[src/rtl/aes_inv_round_seq_if.sv]
// rtl/aes_inv_round_seq_if.sv - block, key-store and inverse-round signals of the decrypt sequencer
interface aes_inv_round_seq_if #(
  parameter int KEY_AW = 4
);
  logic              in_valid;
  logic              in_ready;
  logic [127:0]      in_block;
  logic [KEY_AW-1:0] rk_addr;
  logic [127:0]      rk_data;
  logic [127:0]      round_state_in;
  logic [127:0]      round_key;
  logic              sel_inv_mix_col;
  logic [127:0]      round_state_out;
  logic              out_valid;
  logic              out_ready;
  logic [127:0]      out_block;
  logic              busy;

  // Sequencer side
  modport master (
    input  in_valid, in_block, rk_data, round_state_out, out_ready,
    output in_ready, rk_addr, round_state_in, round_key, sel_inv_mix_col,
           out_valid, out_block, busy
  );

  // Environment side: block source/sink, key store, inverse round
  modport slave (
    output in_valid, in_block, rk_data, round_state_out, out_ready,
    input  in_ready, rk_addr, round_state_in, round_key, sel_inv_mix_col,
           out_valid, out_block, busy
  );
endinterface

[src/rtl/aes_inv_round_seq.sv]
// rtl/aes_inv_round_seq.sv - iterative AES decryption sequencer around a pipelined inverse round
module aes_inv_round_seq #(
  parameter int NR        = 10,
  parameter int ROUND_LAT = 2,
  parameter int KEY_AW    = 4
) (
  input logic                 clk,
  input logic                 rst,
  aes_inv_round_seq_if.master bus
);

  localparam int                CW       = (ROUND_LAT > 0) ? $clog2(ROUND_LAT + 1) : 1;
  localparam logic [KEY_AW-1:0] KEY_LAST = KEY_AW'(NR);
  localparam logic [KEY_AW-1:0] KEY_ONE  = KEY_AW'(1);
  localparam logic [CW-1:0]     CNT_LAST = CW'(ROUND_LAT);

  typedef enum logic [1:0] {IDLE, LOAD, ROUND, DONE} state_t;

  state_t       state;
  logic [127:0] captured;
  logic [CW-1:0] wait_cnt;

  // The round engine takes the key straight from the key store; rk_addr is
  // already held stable for the whole round, so no extra register is needed.
  assign bus.round_key = bus.rk_data;

  // Sequencer FSM; rk_addr doubles as the round index r.
  always_ff @(posedge clk or posedge rst) begin
    if (rst) begin
      state              <= IDLE;
      captured           <= '0;
      wait_cnt           <= '0;
      bus.in_ready       <= 1'b0;
      bus.busy           <= 1'b0;
      bus.rk_addr        <= '0;
      bus.round_state_in <= '0;
      bus.sel_inv_mix_col <= 1'b0;
      bus.out_valid      <= 1'b0;
      bus.out_block      <= '0;
    end else begin
      case (state)
        IDLE: begin
          bus.in_ready        <= 1'b1;
          bus.busy            <= 1'b0;
          bus.rk_addr         <= KEY_LAST;
          bus.sel_inv_mix_col <= 1'b1;
          if (bus.in_valid && bus.in_ready) begin
            captured     <= bus.in_block;
            bus.in_ready <= 1'b0;
            bus.busy     <= 1'b1;
            state        <= LOAD;
          end
        end

        LOAD: begin
          // Initial AddRoundKey with rk[NR], then start the first inverse round.
          bus.round_state_in  <= captured ^ bus.rk_data;
          bus.rk_addr         <= KEY_LAST - KEY_ONE;
          bus.sel_inv_mix_col <= (NR > 1);
          wait_cnt            <= '0;
          state               <= ROUND;
        end

        ROUND: begin
          if (wait_cnt == CNT_LAST) begin
            if (bus.rk_addr != '0) begin
              bus.round_state_in  <= bus.round_state_out;
              bus.rk_addr         <= bus.rk_addr - KEY_ONE;
              bus.sel_inv_mix_col <= (bus.rk_addr != KEY_ONE);
              wait_cnt            <= '0;
            end else begin
              bus.out_block <= bus.round_state_out;
              bus.out_valid <= 1'b1;
              state         <= DONE;
            end
          end else begin
            wait_cnt <= wait_cnt + CW'(1);
          end
        end

        DONE: begin
          if (bus.out_ready) begin
            // Leave with IDLE's outputs already in place so a block can be
            // accepted in the very next cycle.
            bus.out_valid       <= 1'b0;
            bus.in_ready        <= 1'b1;
            bus.busy            <= 1'b0;
            bus.rk_addr         <= KEY_LAST;
            bus.sel_inv_mix_col <= 1'b1;
            state               <= IDLE;
          end
        end

        default: state <= IDLE;
      endcase
    end
  end

endmodule
[src/flat_wrapper.sv]
// flat-port wrapper written by rule: the top's interface ports become plain ports
module aes_inv_round_seq_flat 
#(
  parameter int NR        = 10,
  parameter int ROUND_LAT = 2,
  parameter int KEY_AW    = 4
)
  (clk, rst, bus_in_valid, bus_in_block, bus_rk_data, bus_round_state_out, bus_out_ready, bus_in_ready, bus_rk_addr, bus_round_state_in, bus_round_key, bus_sel_inv_mix_col, bus_out_valid, bus_out_block, bus_busy);
  aes_inv_round_seq_if #(.KEY_AW(KEY_AW)) bus_i ();
  input logic clk;
  input logic rst;
  input wire logic [$bits(bus_i.in_valid)-1:0] bus_in_valid;
  input wire logic [$bits(bus_i.in_block)-1:0] bus_in_block;
  input wire logic [$bits(bus_i.rk_data)-1:0] bus_rk_data;
  input wire logic [$bits(bus_i.round_state_out)-1:0] bus_round_state_out;
  input wire logic [$bits(bus_i.out_ready)-1:0] bus_out_ready;
  output wire logic [$bits(bus_i.in_ready)-1:0] bus_in_ready;
  output wire logic [$bits(bus_i.rk_addr)-1:0] bus_rk_addr;
  output wire logic [$bits(bus_i.round_state_in)-1:0] bus_round_state_in;
  output wire logic [$bits(bus_i.round_key)-1:0] bus_round_key;
  output wire logic [$bits(bus_i.sel_inv_mix_col)-1:0] bus_sel_inv_mix_col;
  output wire logic [$bits(bus_i.out_valid)-1:0] bus_out_valid;
  output wire logic [$bits(bus_i.out_block)-1:0] bus_out_block;
  output wire logic [$bits(bus_i.busy)-1:0] bus_busy;
  assign bus_i.in_valid = bus_in_valid;
  assign bus_i.in_block = bus_in_block;
  assign bus_i.rk_data = bus_rk_data;
  assign bus_i.round_state_out = bus_round_state_out;
  assign bus_i.out_ready = bus_out_ready;
  assign bus_in_ready = bus_i.in_ready;
  assign bus_rk_addr = bus_i.rk_addr;
  assign bus_round_state_in = bus_i.round_state_in;
  assign bus_round_key = bus_i.round_key;
  assign bus_sel_inv_mix_col = bus_i.sel_inv_mix_col;
  assign bus_out_valid = bus_i.out_valid;
  assign bus_out_block = bus_i.out_block;
  assign bus_busy = bus_i.busy;
  aes_inv_round_seq #(.NR(NR), .ROUND_LAT(ROUND_LAT), .KEY_AW(KEY_AW)) u_core (.clk(clk), .rst(rst), .bus(bus_i));
endmodule
[config.mk]
export PLATFORM = ihp-sg13g2
export DESIGN_NAME = aes_inv_round_seq_flat
export DESIGN_NICKNAME = d
export VERILOG_FILES = /design/src/rtl/aes_inv_round_seq_if.sv /design/src/rtl/aes_inv_round_seq.sv /design/src/flat_wrapper.sv
export SDC_FILE = /design/constraint.sdc
export NUM_CORES = 1
export LEC_CHECK = 0
export ABC_AREA = 1
export BUFFER_PORTS_ARGS = -buffer_cell sg13g2_buf_2
export CAP_MARGIN = 10
export CORE_MARGIN = 30
export CORE_UTILIZATION = 47
export CTS_CLUSTER_DIAMETER = 60
export DETAILED_ROUTE_END_ITERATION = 16
export PLACE_DENSITY = 0.89
export SYNTH_ARGS = -nofsm -noshare
export SYNTH_HDL_FRONTEND = slang
export SYNTH_SLANG_ARGS = --single-unit
export TNS_END_PERCENT = 30
[constraint.sdc]
create_clock -name clk -period 6.7 [get_ports clk]
set_input_delay 0.335 -clock clk [delete_from_list [all_inputs] [get_ports clk]]
set_output_delay 0.335 -clock clk [all_outputs]
set_load 0.02 [all_outputs]
==> metrics.cfg, run 1 <==
[synth]
synthMuxAreaShare_pct = 0.247
synth-xor-area-share_pct = 0.0791
synth_cell_types = 26
netlist.area_leader.share_pct = 52.9
syn_area_um2 = 36700
synth_fp_nets = 2762
synth_area_leaders = dfrbpq_1 53%, nand2_1 14%, o21ai_1 9.4%, buf_16 4.0%, inv_1 3.9%
postSynthCellCount = 2374
synth_comb_area_leader = simple AND/OR/NAND/NOR gates
ys_ff_latch = 396
synth_seq_area_share_pct = 52.9
synth.avg_cell_area_um2 = 15.5
ys_warn_count = 1
synthSimpleGateAreaFrac_pct = 23.7
yosys.area.top_type = dfrbpq_1
synth_compound_area_share_pct = 9.55

[sta]
max_slew_margin_pct = 86.9
hold_slack_ns = 0.212
finalMaxSlewViolations = 0
fin_tns_setup_ns = 0
rsz0062_at_grt = no
setup_slack_ns = 4.24
finalCritPeriodShare_pct = 36.8
drv_fanout = 0
worst_pin_slew_ns = 0.327
layout_min_cycle_time_ns = 2.46
hold_viol = 0
skew_ns = 0.0136
setup_viol = 0
fmax_mhz = 406

[drt]
dr.max_layer_used = Metal5
vias_per_cell = 5.80
vias = 18585
wirelength_metal2_mm = 54.0
drcViolationCount = 0
dr.first_iter.drc_count = 1330
routed_wl_mm = 109
drt.antenna.violating_nets = 0
wl_metal3_mm = 50.0
drt-pass1-iter-count = 4
metal4_length_mm = 5.23
avgRoutedWirePerCell_um = 34.1

[clock_tree]
clk_pin_slew_ns = 0.02
cts_buffer_depth = 3
cts.sinks = 396
cts_hold_buf = 0
post-cts-setup-buffers = 0
clock_tree.root_cell = buf_16
cts_tree = built
cts_buffers = 61
clock_latency_ns = 0.29
htree_levels = 3
cts-resized-gates = 0

[power_and_ir_drop]
p_per_area_nw_per_um2 = 243
p_sw_w = 0.00346
p_clk_share_pct = 20.1
p_int_w = 0.00745
seqPwrFrac_pct = 47.3
power.total_w = 0.0109
comb_power_share_pct = 32.7
ir_worst_vdd_uv = 7890
netSwitchingFraction_pct = 31.7
p_leak_nw = 2360

[floorplan]
dieArea_um2 = 115000
n_tap_cell = 0
die_y_um = 339
dieWidth_um = 339
io_pins = 780
initial_utilization_pct = 47.7
rows = 73
design.core.area_um2 = 77000

[setup_path]
cp.depth = 13
crit_chain = nand2_2, buf_1, buf_1, buf_1, buf_1, buf_1, buf_1, buf_1, buf_1, nand3_1, o21ai_1, nand2_1, nand2_1
crit_top_cell = buf_1
path_buf_inv = 8
worstRegToRegCells = 13
critPathMaxStageDelay_ns = 0.27
cp_top_family = buffers and inverters
crit_path_end_kind = flop
worstPathArrival_ns = 2.63
slowest_stage = buf_1
path_max_fanout = 8
worstPathRequired_ns = 6.87
start_kind = flop
critical_path_class = reg2reg

[outcome]
status = finished, final reports clean

[grt]
first_global_vias = 18417
grtUsageTotal_pct = 11.9
antenna_found_initial = 0
grt_pass1_wl_mm = 152
grt_start_max_net_pins = 9
grt_overflow = 0

[cells_and_area]
drive_gt1_share_pct = 30.1
final_common_cell = buf_2
num-nets-final = 3580
finalNonFillerCells = 3203
final_cell_mix = 779 x buf_2, 683 x nand2_1, 396 x dfrbpq_1
antenna_cells = 0
area_growth_pct = 22.5

[placement]
place_congestion = 0.647
dp.final_hpwl_mm = 92.5
dp_slack_ns = 4.33
io_buffers = 779
dp.cells = 3129

[hold_path]
holdPathStages = 3
hold_class = in2reg

[flow_run]
maxCapViolations = 0

## tightest hold or removal path, stage by stage
cell and delay (ns):
buf_2 0.06, nand2_1 0.04, o21ai_1 0.04
## through the flow
step,area [µm²],util (%)
2_1_floorplan,36700,-
5_1_grt,45000,58.4
3_3_place_gp,41900,54.4
3_5_place_dp,41900,54.4
4_1_cts,45000,58.4
6_report,45000,58.4
## cells in the mapped netlist
cell type and count:
xnor2_1 1, buf_2 38, a21oi_1 5, or2_1 3
nand2_1 683, o21ai_1 380, nor2b_1 3, buf_4 11
nand2b_1 129, inv_1 261, nor2_2 7, nand2_2 104
inv_8 1, nor2_1 12, nor3_1 2, mux2_1 5
buf_1 146, dfrbpq_1 396, a21o_1 1, buf_8 22
inv_2 1, nor3_2 1, nand3_1 128, nand4_1 1
buf_16 32, xor2_1 1
## metal layers
layer	up-vias	track usage, %
Metal5	-	0
Metal1	9249	-
Metal4	8	0.510
Metal3	659	19.5
Metal2	8669	28.4
## path summary, 6_finish.rpt
path | endpoint | start | slack, ns
max | u_core.bus.round_state_in[77] | u_core.state[1] | 4.24
min reg2reg | u_core.bus.out_block[55] | u_core.bus.out_block[55] | 0.29
min in group asynchronous | u_core.captured[12] | rst | 0.32
min | u_core.captured[58] | bus_in_block[58] | 0.21
max reg2reg | u_core.bus.round_state_in[77] | u_core.state[1] | 4.24
max in group asynchronous | u_core.bus.out_block[71] | rst | 4.73
## cell type report
class	instances	area, µm²
inverters	263	1450
clock buffers	68	3060
fillers	3923	32000
flip-flops and latches	396	19400
multi-input cells	1466	12300
repair buffers	1004	8700
clock inverters	6	34.5
## logic make-up (layout without fill, tap and decap cells)
group,count (synthesis),in the layout
AOI/OAI and AO/OA,386,386
xor gates and xnor gates,2,2
and+or+nand+nor,1073,1073
DFF,396,396
muxes,5,5
buffers and inverters,512,1341
## state kept, by name, indices dropped and copies added (netlist names)
name	cells
u_core.bus.out_block	128
u_core.bus.in_ready	1
u_core.bus.sel_inv_mix_col	1
u_core.bus.out_valid	1
u_core.wait_cnt	2
u_core.state	2
u_core.bus.round_state_in	128
u_core.bus.rk_addr	4
u_core.captured	128
u_core.bus.busy	1
## power groups by stage
stage	sequential, W	clock (W)	combinational (W)
after floorplan	0.00551	0	0.00212
after global placement	0.00514	0	0.00341
after detailed placement	0.00516	0	0.00351
after CTS	0.00516	0.00219	0.00355
after global routing	0.00523	0.00227	0.00391
final	0.00516	0.00219	0.00356
Note: power is estimated with default switching activity, not from simulation.
==> run 2, diff against run 1 <==
ABC_AREA = 0   (was 1)
CORE_UTILIZATION = 50   (was 47)
PLACE_DENSITY = 0.92   (was 0.89)
clock period = 2.6 ns   (was 6.7 ns; I/O delays follow)
==> run 2 against run 1 <==
  * Critical endpoint is now u_core.bus.round_state_in[71]
  * Worst hold slack worse by 0.18 ns
  * Synthesized cell count is 40% lower
  * Via count is 5.4% lower
  * Sequential share of layout area is 1.4 points lower
  * Highest routed layer unchanged
  * Critical path depth is 4 lower
  * Synthesized area is 9.7% lower
  * Wire length is 15% higher
  * Die area is 13% lower
  * Non-clock buffer count is 215 higher
  * Sequential power is 150% higher
  * Clock skew is 0.0077 ns higher
  * Critical path type unchanged
==> metrics.cfg, run 2 <==
[outcome]
status = finished, final reports clean

[synth]
yosys.area.top_type = dfrbpq_1
synth_area_leaders = dfrbpq_1 59%, mux2_1 21%, xnor2_1 5.6%, a21oi_1 3.6%, buf_1 3.2%
synth_cell_types = 27  ; +3.8%
postSynthCellCount = 1433  ; -40%
synth_ff_type = dfrbpq_1
synth_seq_area_share_pct = 58.6  ; +5.7 points
synthTopCellsByCount = 396 x dfrbpq_1, 385 x mux2_1, 145 x buf_1
synth.avg_cell_area_um2 = 23.1  ; +50%
syn_area_um2 = 33100  ; -9.7%
ys_warn_count = 1  ; unchanged
synth_fp_nets = 1821  ; -34%
ys_ff_latch = 396  ; unchanged
synthMostInstantiatedCell = dfrbpq_1
netlist.area_leader.share_pct = 58.6  ; +5.7 points

[hold_path]
holdPathStages = 2  ; -1
hp-start = bus_in_block[78]
hold_end = u_core.captured[78]
hold_class = in2reg

[sta]
drv_fanout = 0  ; unchanged
finalMaxSlewViolations = 0  ; unchanged
max_slew_margin_pct = 82.8  ; -4.2 points
worst_pin_slew_ns = 0.432  ; +0.104 ns
setup_viol = 0  ; unchanged
rsz0062_at_grt = no
skew_ns = 0.0212  ; +0.00765 ns
finalCritPeriodShare_pct = 74.2  ; +37 points
layout_min_cycle_time_ns = 1.93  ; -0.535 ns
hold_viol = 0  ; unchanged
fmax_mhz = 518  ; +28%
fin_tns_setup_ns = 0  ; unchanged

[floorplan]
dieArea_um2 = 101000  ; -13%
initial_utilization_pct = 50.2  ; +2.5 points
die_y_um = 317  ; -6.5%
dieWidth_um = 317  ; -6.5%
io_pins = 780  ; unchanged
rows = 68  ; -6.8%
n_tap_cell = 0  ; unchanged
design.core.area_um2 = 66000  ; -14%

[clock_tree]
cts_buffers = 61  ; unchanged
clock_tree.root_cell = buf_8
cts_buffer_depth = 3  ; unchanged
clock_latency_ns = 0.34  ; +0.05 ns
cts.sinks = 396  ; unchanged
htree_levels = 3  ; unchanged
cts_tree = built
clk_pin_slew_ns = 0.03  ; about the same
cts-resized-gates = 0  ; unchanged

[setup_path]
worstPathArrival_ns = 2.14  ; -0.49 ns
start_kind = flop
reg2reg_slack_ns = 0.67  ; -3.56 ns
critical_path_class = reg2reg
worstSetupStartpoint = u_core.state[1]
crit_path_end_kind = flop
r2r_start = u_core.state[1]
path_max_fanout = 8  ; unchanged
worstRegToRegCells = 9  ; -4
worstPathRequired_ns = 2.81  ; -4.06 ns
r2r_end = u_core.bus.round_state_in[71]

[grt]
busiest_layer = Metal2
first_global_vias = 17189  ; -6.7%
metal3_usage_pct = 23.5  ; +4.1 points
grt_start_max_net_pins = 9  ; unchanged
grtUsagemetal2_pct = 38.2  ; +9.8 points
antenna_found_initial = 0  ; unchanged
grt_overflow = 0  ; unchanged
grt_pass1_wl_mm = 172  ; +13%
grtUsageTotal_pct = 15.5  ; +3.7 points
grtUsagemetal4_pct = 2.09  ; +1.6 points

[placement]
place_congestion = 0.656  ; +1.5%
dp.final_hpwl_mm = 83.9  ; -9.3%
place_area_um2 = 39400  ; -5.8%
io_buffers = 779  ; unchanged

[drt]
routed_wl_mm = 126  ; +15%
vias_per_cell = 6.98  ; +20%
dr.first_iter.drc_count = 1831  ; +38%
vias = 17575  ; -5.4%
drcViolationCount = 0  ; unchanged
avgRoutedWirePerCell_um = 50.1  ; +47%
drt-pass1-iter-count = 9  ; +5
drt.antenna.violating_nets = 0  ; unchanged

[power_and_ir_drop]
p_per_area_nw_per_um2 = 565  ; +130%
p_leak_nw = 1780  ; -25%
ir_worst_vdd_uv = 8450  ; +7.1%

[cells_and_area]
antenna_cells = 0  ; unchanged
fill_cells = 2284  ; -42%
final_area_um2 = 46400  ; +3.2%
final_common_cell = buf_2
final_cell_mix = 793 x buf_2, 396 x dfrbpq_1, 385 x mux2_1
largestRegisters = u_core.bus.out_block (128), u_core.bus.round_state_in (128), u_core.captured (128)
num-nets-final = 2897  ; -19%
area_growth_pct = 40.1
drive_gt1_share_pct = 34.5  ; +4.5 points

[flow_run]
maxCapViolations = 0  ; unchanged

==> run 2: metrics by stage <==
step | power [W] | util (%) | std cells | hold WS, ns | setup WS [ns]
after floorplan | 0.0170 | - | 1433 | 0.234 | 0.552
after global placement | 0.0193 | 59.7 | 2195 | 0.280 | 0.864
after detailed placement | 0.0197 | 59.7 | 2195 | 0.299 | 0.780
after CTS | 0.0254 | 70.3 | 2515 | 0.0000700 | 0.762
after global routing | 0.0268 | 70.3 | 2517 | 0.00416 | 0.602
final | 0.0262 | 70.3 | 2517 | 0.0339 | 0.671
==> run 2: how the worst max path moves through the flow <==
stage,end
2_1_floorplan,u_core.bus.busy
3_3_place_gp,u_core.bus.out_block[33]
3_5_place_dp,u_core.bus.out_block[19]
4_1_cts,u_core.bus.out_block[31]
5_1_grt,u_core.bus.out_block[24]
6_report,u_core.bus.round_state_in[71]
==> run 2: logic make-up (layout without fill, tap and decap cells) <==
group,after synthesis,after routing,share of synthesized area (%)
flip-flops,396,396,58.6
AO/OA/AOI/OAI,147,147,4.10
buffers and inverters,212,1296,6.83
AND/OR/NAND/NOR,165,165,3.81
multiplexers,385,385,21.1
XOR/XNOR,128,128,5.61
==> run 2: layer usage <==
metal / share of wire, % / wire length [µm] / up-vias
Metal1: - / - / 7257
Metal2: 48 / 60900 / 8865
Metal3: 42 / 53600 / 1410
Metal4: 9.0 / 11400 / 43
Metal5: 0.29 / 363 / -
==> run 2: cell type report <==
type | count | area (µm²) | area share [%]
flip-flops and latches | 396 | 19400 | 41.8
repair buffers | 1219 | 12600 | 27.2
multi-input cells | 825 | 11500 | 24.7
clock buffers | 68 | 2870 | 6.18
inverters | 6 | 38.1 | 0.0821
clock inverters | 3 | 21.8 | 0.0469
==> run 2: worst max-delay path, stage by stage (launching register included) <==
cell and delay (ns):
dfrbpq_1 0.23, nand2b_1 0.24, buf_1 0.19, buf_1 0.16, buf_1 0.18, buf_1 0.21, buf_1 0.22, nor2_1 0.17
a21oi_1 0.07, mux2_1 0.12
==> run 2: timing repair <==
item / in CTS / in global routing
hold buffers: 249 / 2
setup endpoints to repair: 0 / 0
endpoints found under the hold margin: 249 / 2
setup buffers: 0 / 0
==> run 2: power breakdown <==
part | switching (W) | internal, W
registers | 0.00124 | 0.0115
clock network | 0.00195 | 0.00351
logic | 0.00434 | 0.00367
total | 0.00753 | 0.0187
==> run 3, diff against run 2 <==
CORE_UTILIZATION = 45   (was 50)
PLACE_DENSITY = 0.88   (was 0.92)
clock period = 1.7 ns   (was 2.6 ns; I/O delays follow)
==> run 3 against run 2 <==
  * Clock power up 53%
  * Wire length up 0.39%
  * Critical path type unchanged
  * Worst hold slack better by 0.037 ns
  * Cell area up 1.3%
==> metrics.cfg, run 3 (synthesized netlist as in run 2, its figures left out) <==
[outcome]
status = finished, final reports clean

[grt]
grt_start_max_net_pins = 9  ; unchanged
grt_pass1_wl_mm = 173  ; +0.70%
first_global_vias = 17304  ; +0.67%
antenna_found_initial = 0  ; unchanged
grt_overflow = 0  ; unchanged
grtUsageTotal_pct = 14.4  ; -1.1 points

[drt]
avgRoutedWirePerCell_um = 49.7  ; -0.79%
drcViolationCount = 0  ; unchanged
vias = 17126  ; -2.6%
routed_wl_mm = 127  ; +0.39%
vias_per_cell = 6.72  ; -3.7%
drt.antenna.violating_nets = 0  ; unchanged
dr.first_iter.drc_count = 1464  ; -20%
drt-pass1-iter-count = 5  ; -4

[setup_path]
worstRegToRegCells = 7  ; -2
path_max_fanout = 8  ; unchanged
worstPathArrival_ns = 1.82  ; -0.32 ns
critical_path_class = reg2reg
crit_path_end_kind = flop
worstPathRequired_ns = 1.91  ; -0.90 ns
start_kind = flop

[sta]
worst_pin_slew_ns = 0.457  ; +0.0255 ns
hold_viol = 0  ; unchanged
fmax_mhz = 620  ; +20%
setup_viol = 0  ; unchanged
layout_min_cycle_time_ns = 1.61  ; -0.315 ns
rsz0062_at_grt = no
max_slew_margin_pct = 81.8  ; -1.0 points
fin_tns_setup_ns = 0  ; unchanged
hold_slack_ns = 0.0713  ; +0.0374 ns
drv_fanout = 0  ; unchanged
finalCritPeriodShare_pct = 94.9  ; +21 points
skew_ns = 0.0112  ; -0.00999 ns
finalMaxSlewViolations = 0  ; unchanged

[cells_and_area]
final_common_cell = buf_2
multi_input_area_um2 = 11500  ; unchanged
register_area_um2 = 19400  ; unchanged
area_growth_pct = 42.0
largestRegisters = u_core.bus.out_block (128), u_core.bus.round_state_in (128), u_core.captured (128)
drive_gt1_share_pct = 36.2  ; +1.6 points
antenna_cells = 0  ; unchanged
final_cell_mix = 816 x buf_2, 396 x dfrbpq_1, 385 x mux2_1
num-nets-final = 2923  ; +0.90%
fill_cells = 2820  ; +23%

[hold_path]
hold_class = in2reg
holdPathStages = 4  ; +2

[flow_run]
maxCapViolations = 0  ; unchanged

[clock_tree]
cts.sinks = 396  ; unchanged
clock_tree.root_cell = buf_8
cts_buffers = 62  ; +1.6%
post-cts-setup-buffers = 0  ; unchanged
cts_buffer_depth = 3  ; unchanged
cts_tree = built
htree_levels = 3  ; unchanged
cts-resized-gates = 0  ; unchanged
clk_pin_slew_ns = 0.03  ; about the same
clock_latency_ns = 0.36  ; +0.02 ns

[floorplan]
initial_utilization_pct = 45.6  ; -4.6 points
rows = 71  ; +4.4%
dieWidth_um = 331  ; +4.4%
die_y_um = 331  ; +4.4%
dieArea_um2 = 110000  ; +9.0%
design.core.area_um2 = 72700  ; +10%
n_tap_cell = 0  ; unchanged
io_pins = 780  ; unchanged

[placement]
dp.final_hpwl_mm = 84.7  ; +0.94%
place_congestion = 0.665  ; +1.4%
io_buffers = 779  ; unchanged

[power_and_ir_drop]
ir_worst_vdd_uv = 15800  ; +87%
p_per_area_nw_per_um2 = 855  ; +51%
p_leak_nw = 2160  ; +21%

==> run 3: cell count changes in the layout (fill, tap and decap cells not counted), moves of 4 or more <==
cell / delta
buf_1: -31
buf_8: +4
dlygate4sd3_1: +8
buf_2: +23
inv_2: +5
buf_4: +18
==> run 3: critical path, cell delays in order (launching register included) <==
cell and delay (ns):
dfrbpq_1 0.20, nand2b_1 0.14, buf_4 0.15, buf_1 0.17, buf_1 0.20, buf_1 0.20
a21oi_1 0.20, mux2_1 0.22
==> run 3: final cells by class <==
class,count,area share (%)
repair buffers,1244,28.1
clock buffers,67,6.05
flip-flops and latches,396,41.3
inverters,6,0.0965
multi-input cells,825,24.4
clock inverters,9,0.135
==> run 3: report_power, final <==
group          switching, W  internal, W
combinational       0.00657      0.00574
sequential          0.00192       0.0176
clock               0.00300      0.00534
==> run 3: layer usage <==
metal,part of all wire [%],GRT usage [%],wire [µm]
Metal5,0.18,0.00307,233
Metal4,8.3,2.18,10500
Metal3,44,22.3,55400
Metal2,48,34.6,60600
==> run 3: worst paths after layout <==
path                                            from                             end  slack [ns]
worst max-delay path                 u_core.state[0]  u_core.bus.round_state_in[109]        0.09
worst min-delay path                  bus_rk_data[0]    u_core.bus.round_state_in[0]        0.07
worst max register to register       u_core.state[0]  u_core.bus.round_state_in[109]        0.09
worst min register to register  u_core.bus.out_valid            u_core.bus.out_valid        0.30
max in group asynchronous                        rst        u_core.bus.out_block[29]        0.56
min in group asynchronous                        rst             u_core.captured[19]        0.40
==> run 3: metrics by stage <==
| stage | utilization, % | worst slack [ns] | power [W] | cell area, µm² | instances |
|---|---|---|---|---|---|
| 2_1_floorplan | - | 0.538 | 0.0260 | 33100 | 1433 |
| 3_5_place_dp | 54.9 | 0.147 | 0.0304 | 39900 | 2212 |
| 6_report | 64.7 | 0.0860 | 0.0402 | 47000 | 2547 |
| 4_1_cts | 64.7 | 0.156 | 0.0391 | 47000 | 2547 |
| 3_3_place_gp | 54.9 | 0.186 | 0.0300 | 39900 | 2212 |
| 5_1_grt | 64.7 | 0.0195 | 0.0413 | 47000 | 2547 |
==> run 3: repair_timing <==
item | in CTS | in global routing
endpoints found under the setup margin | 0 | 0
hold buffers | 259 | 0
endpoints found under the hold margin | 296 | 0
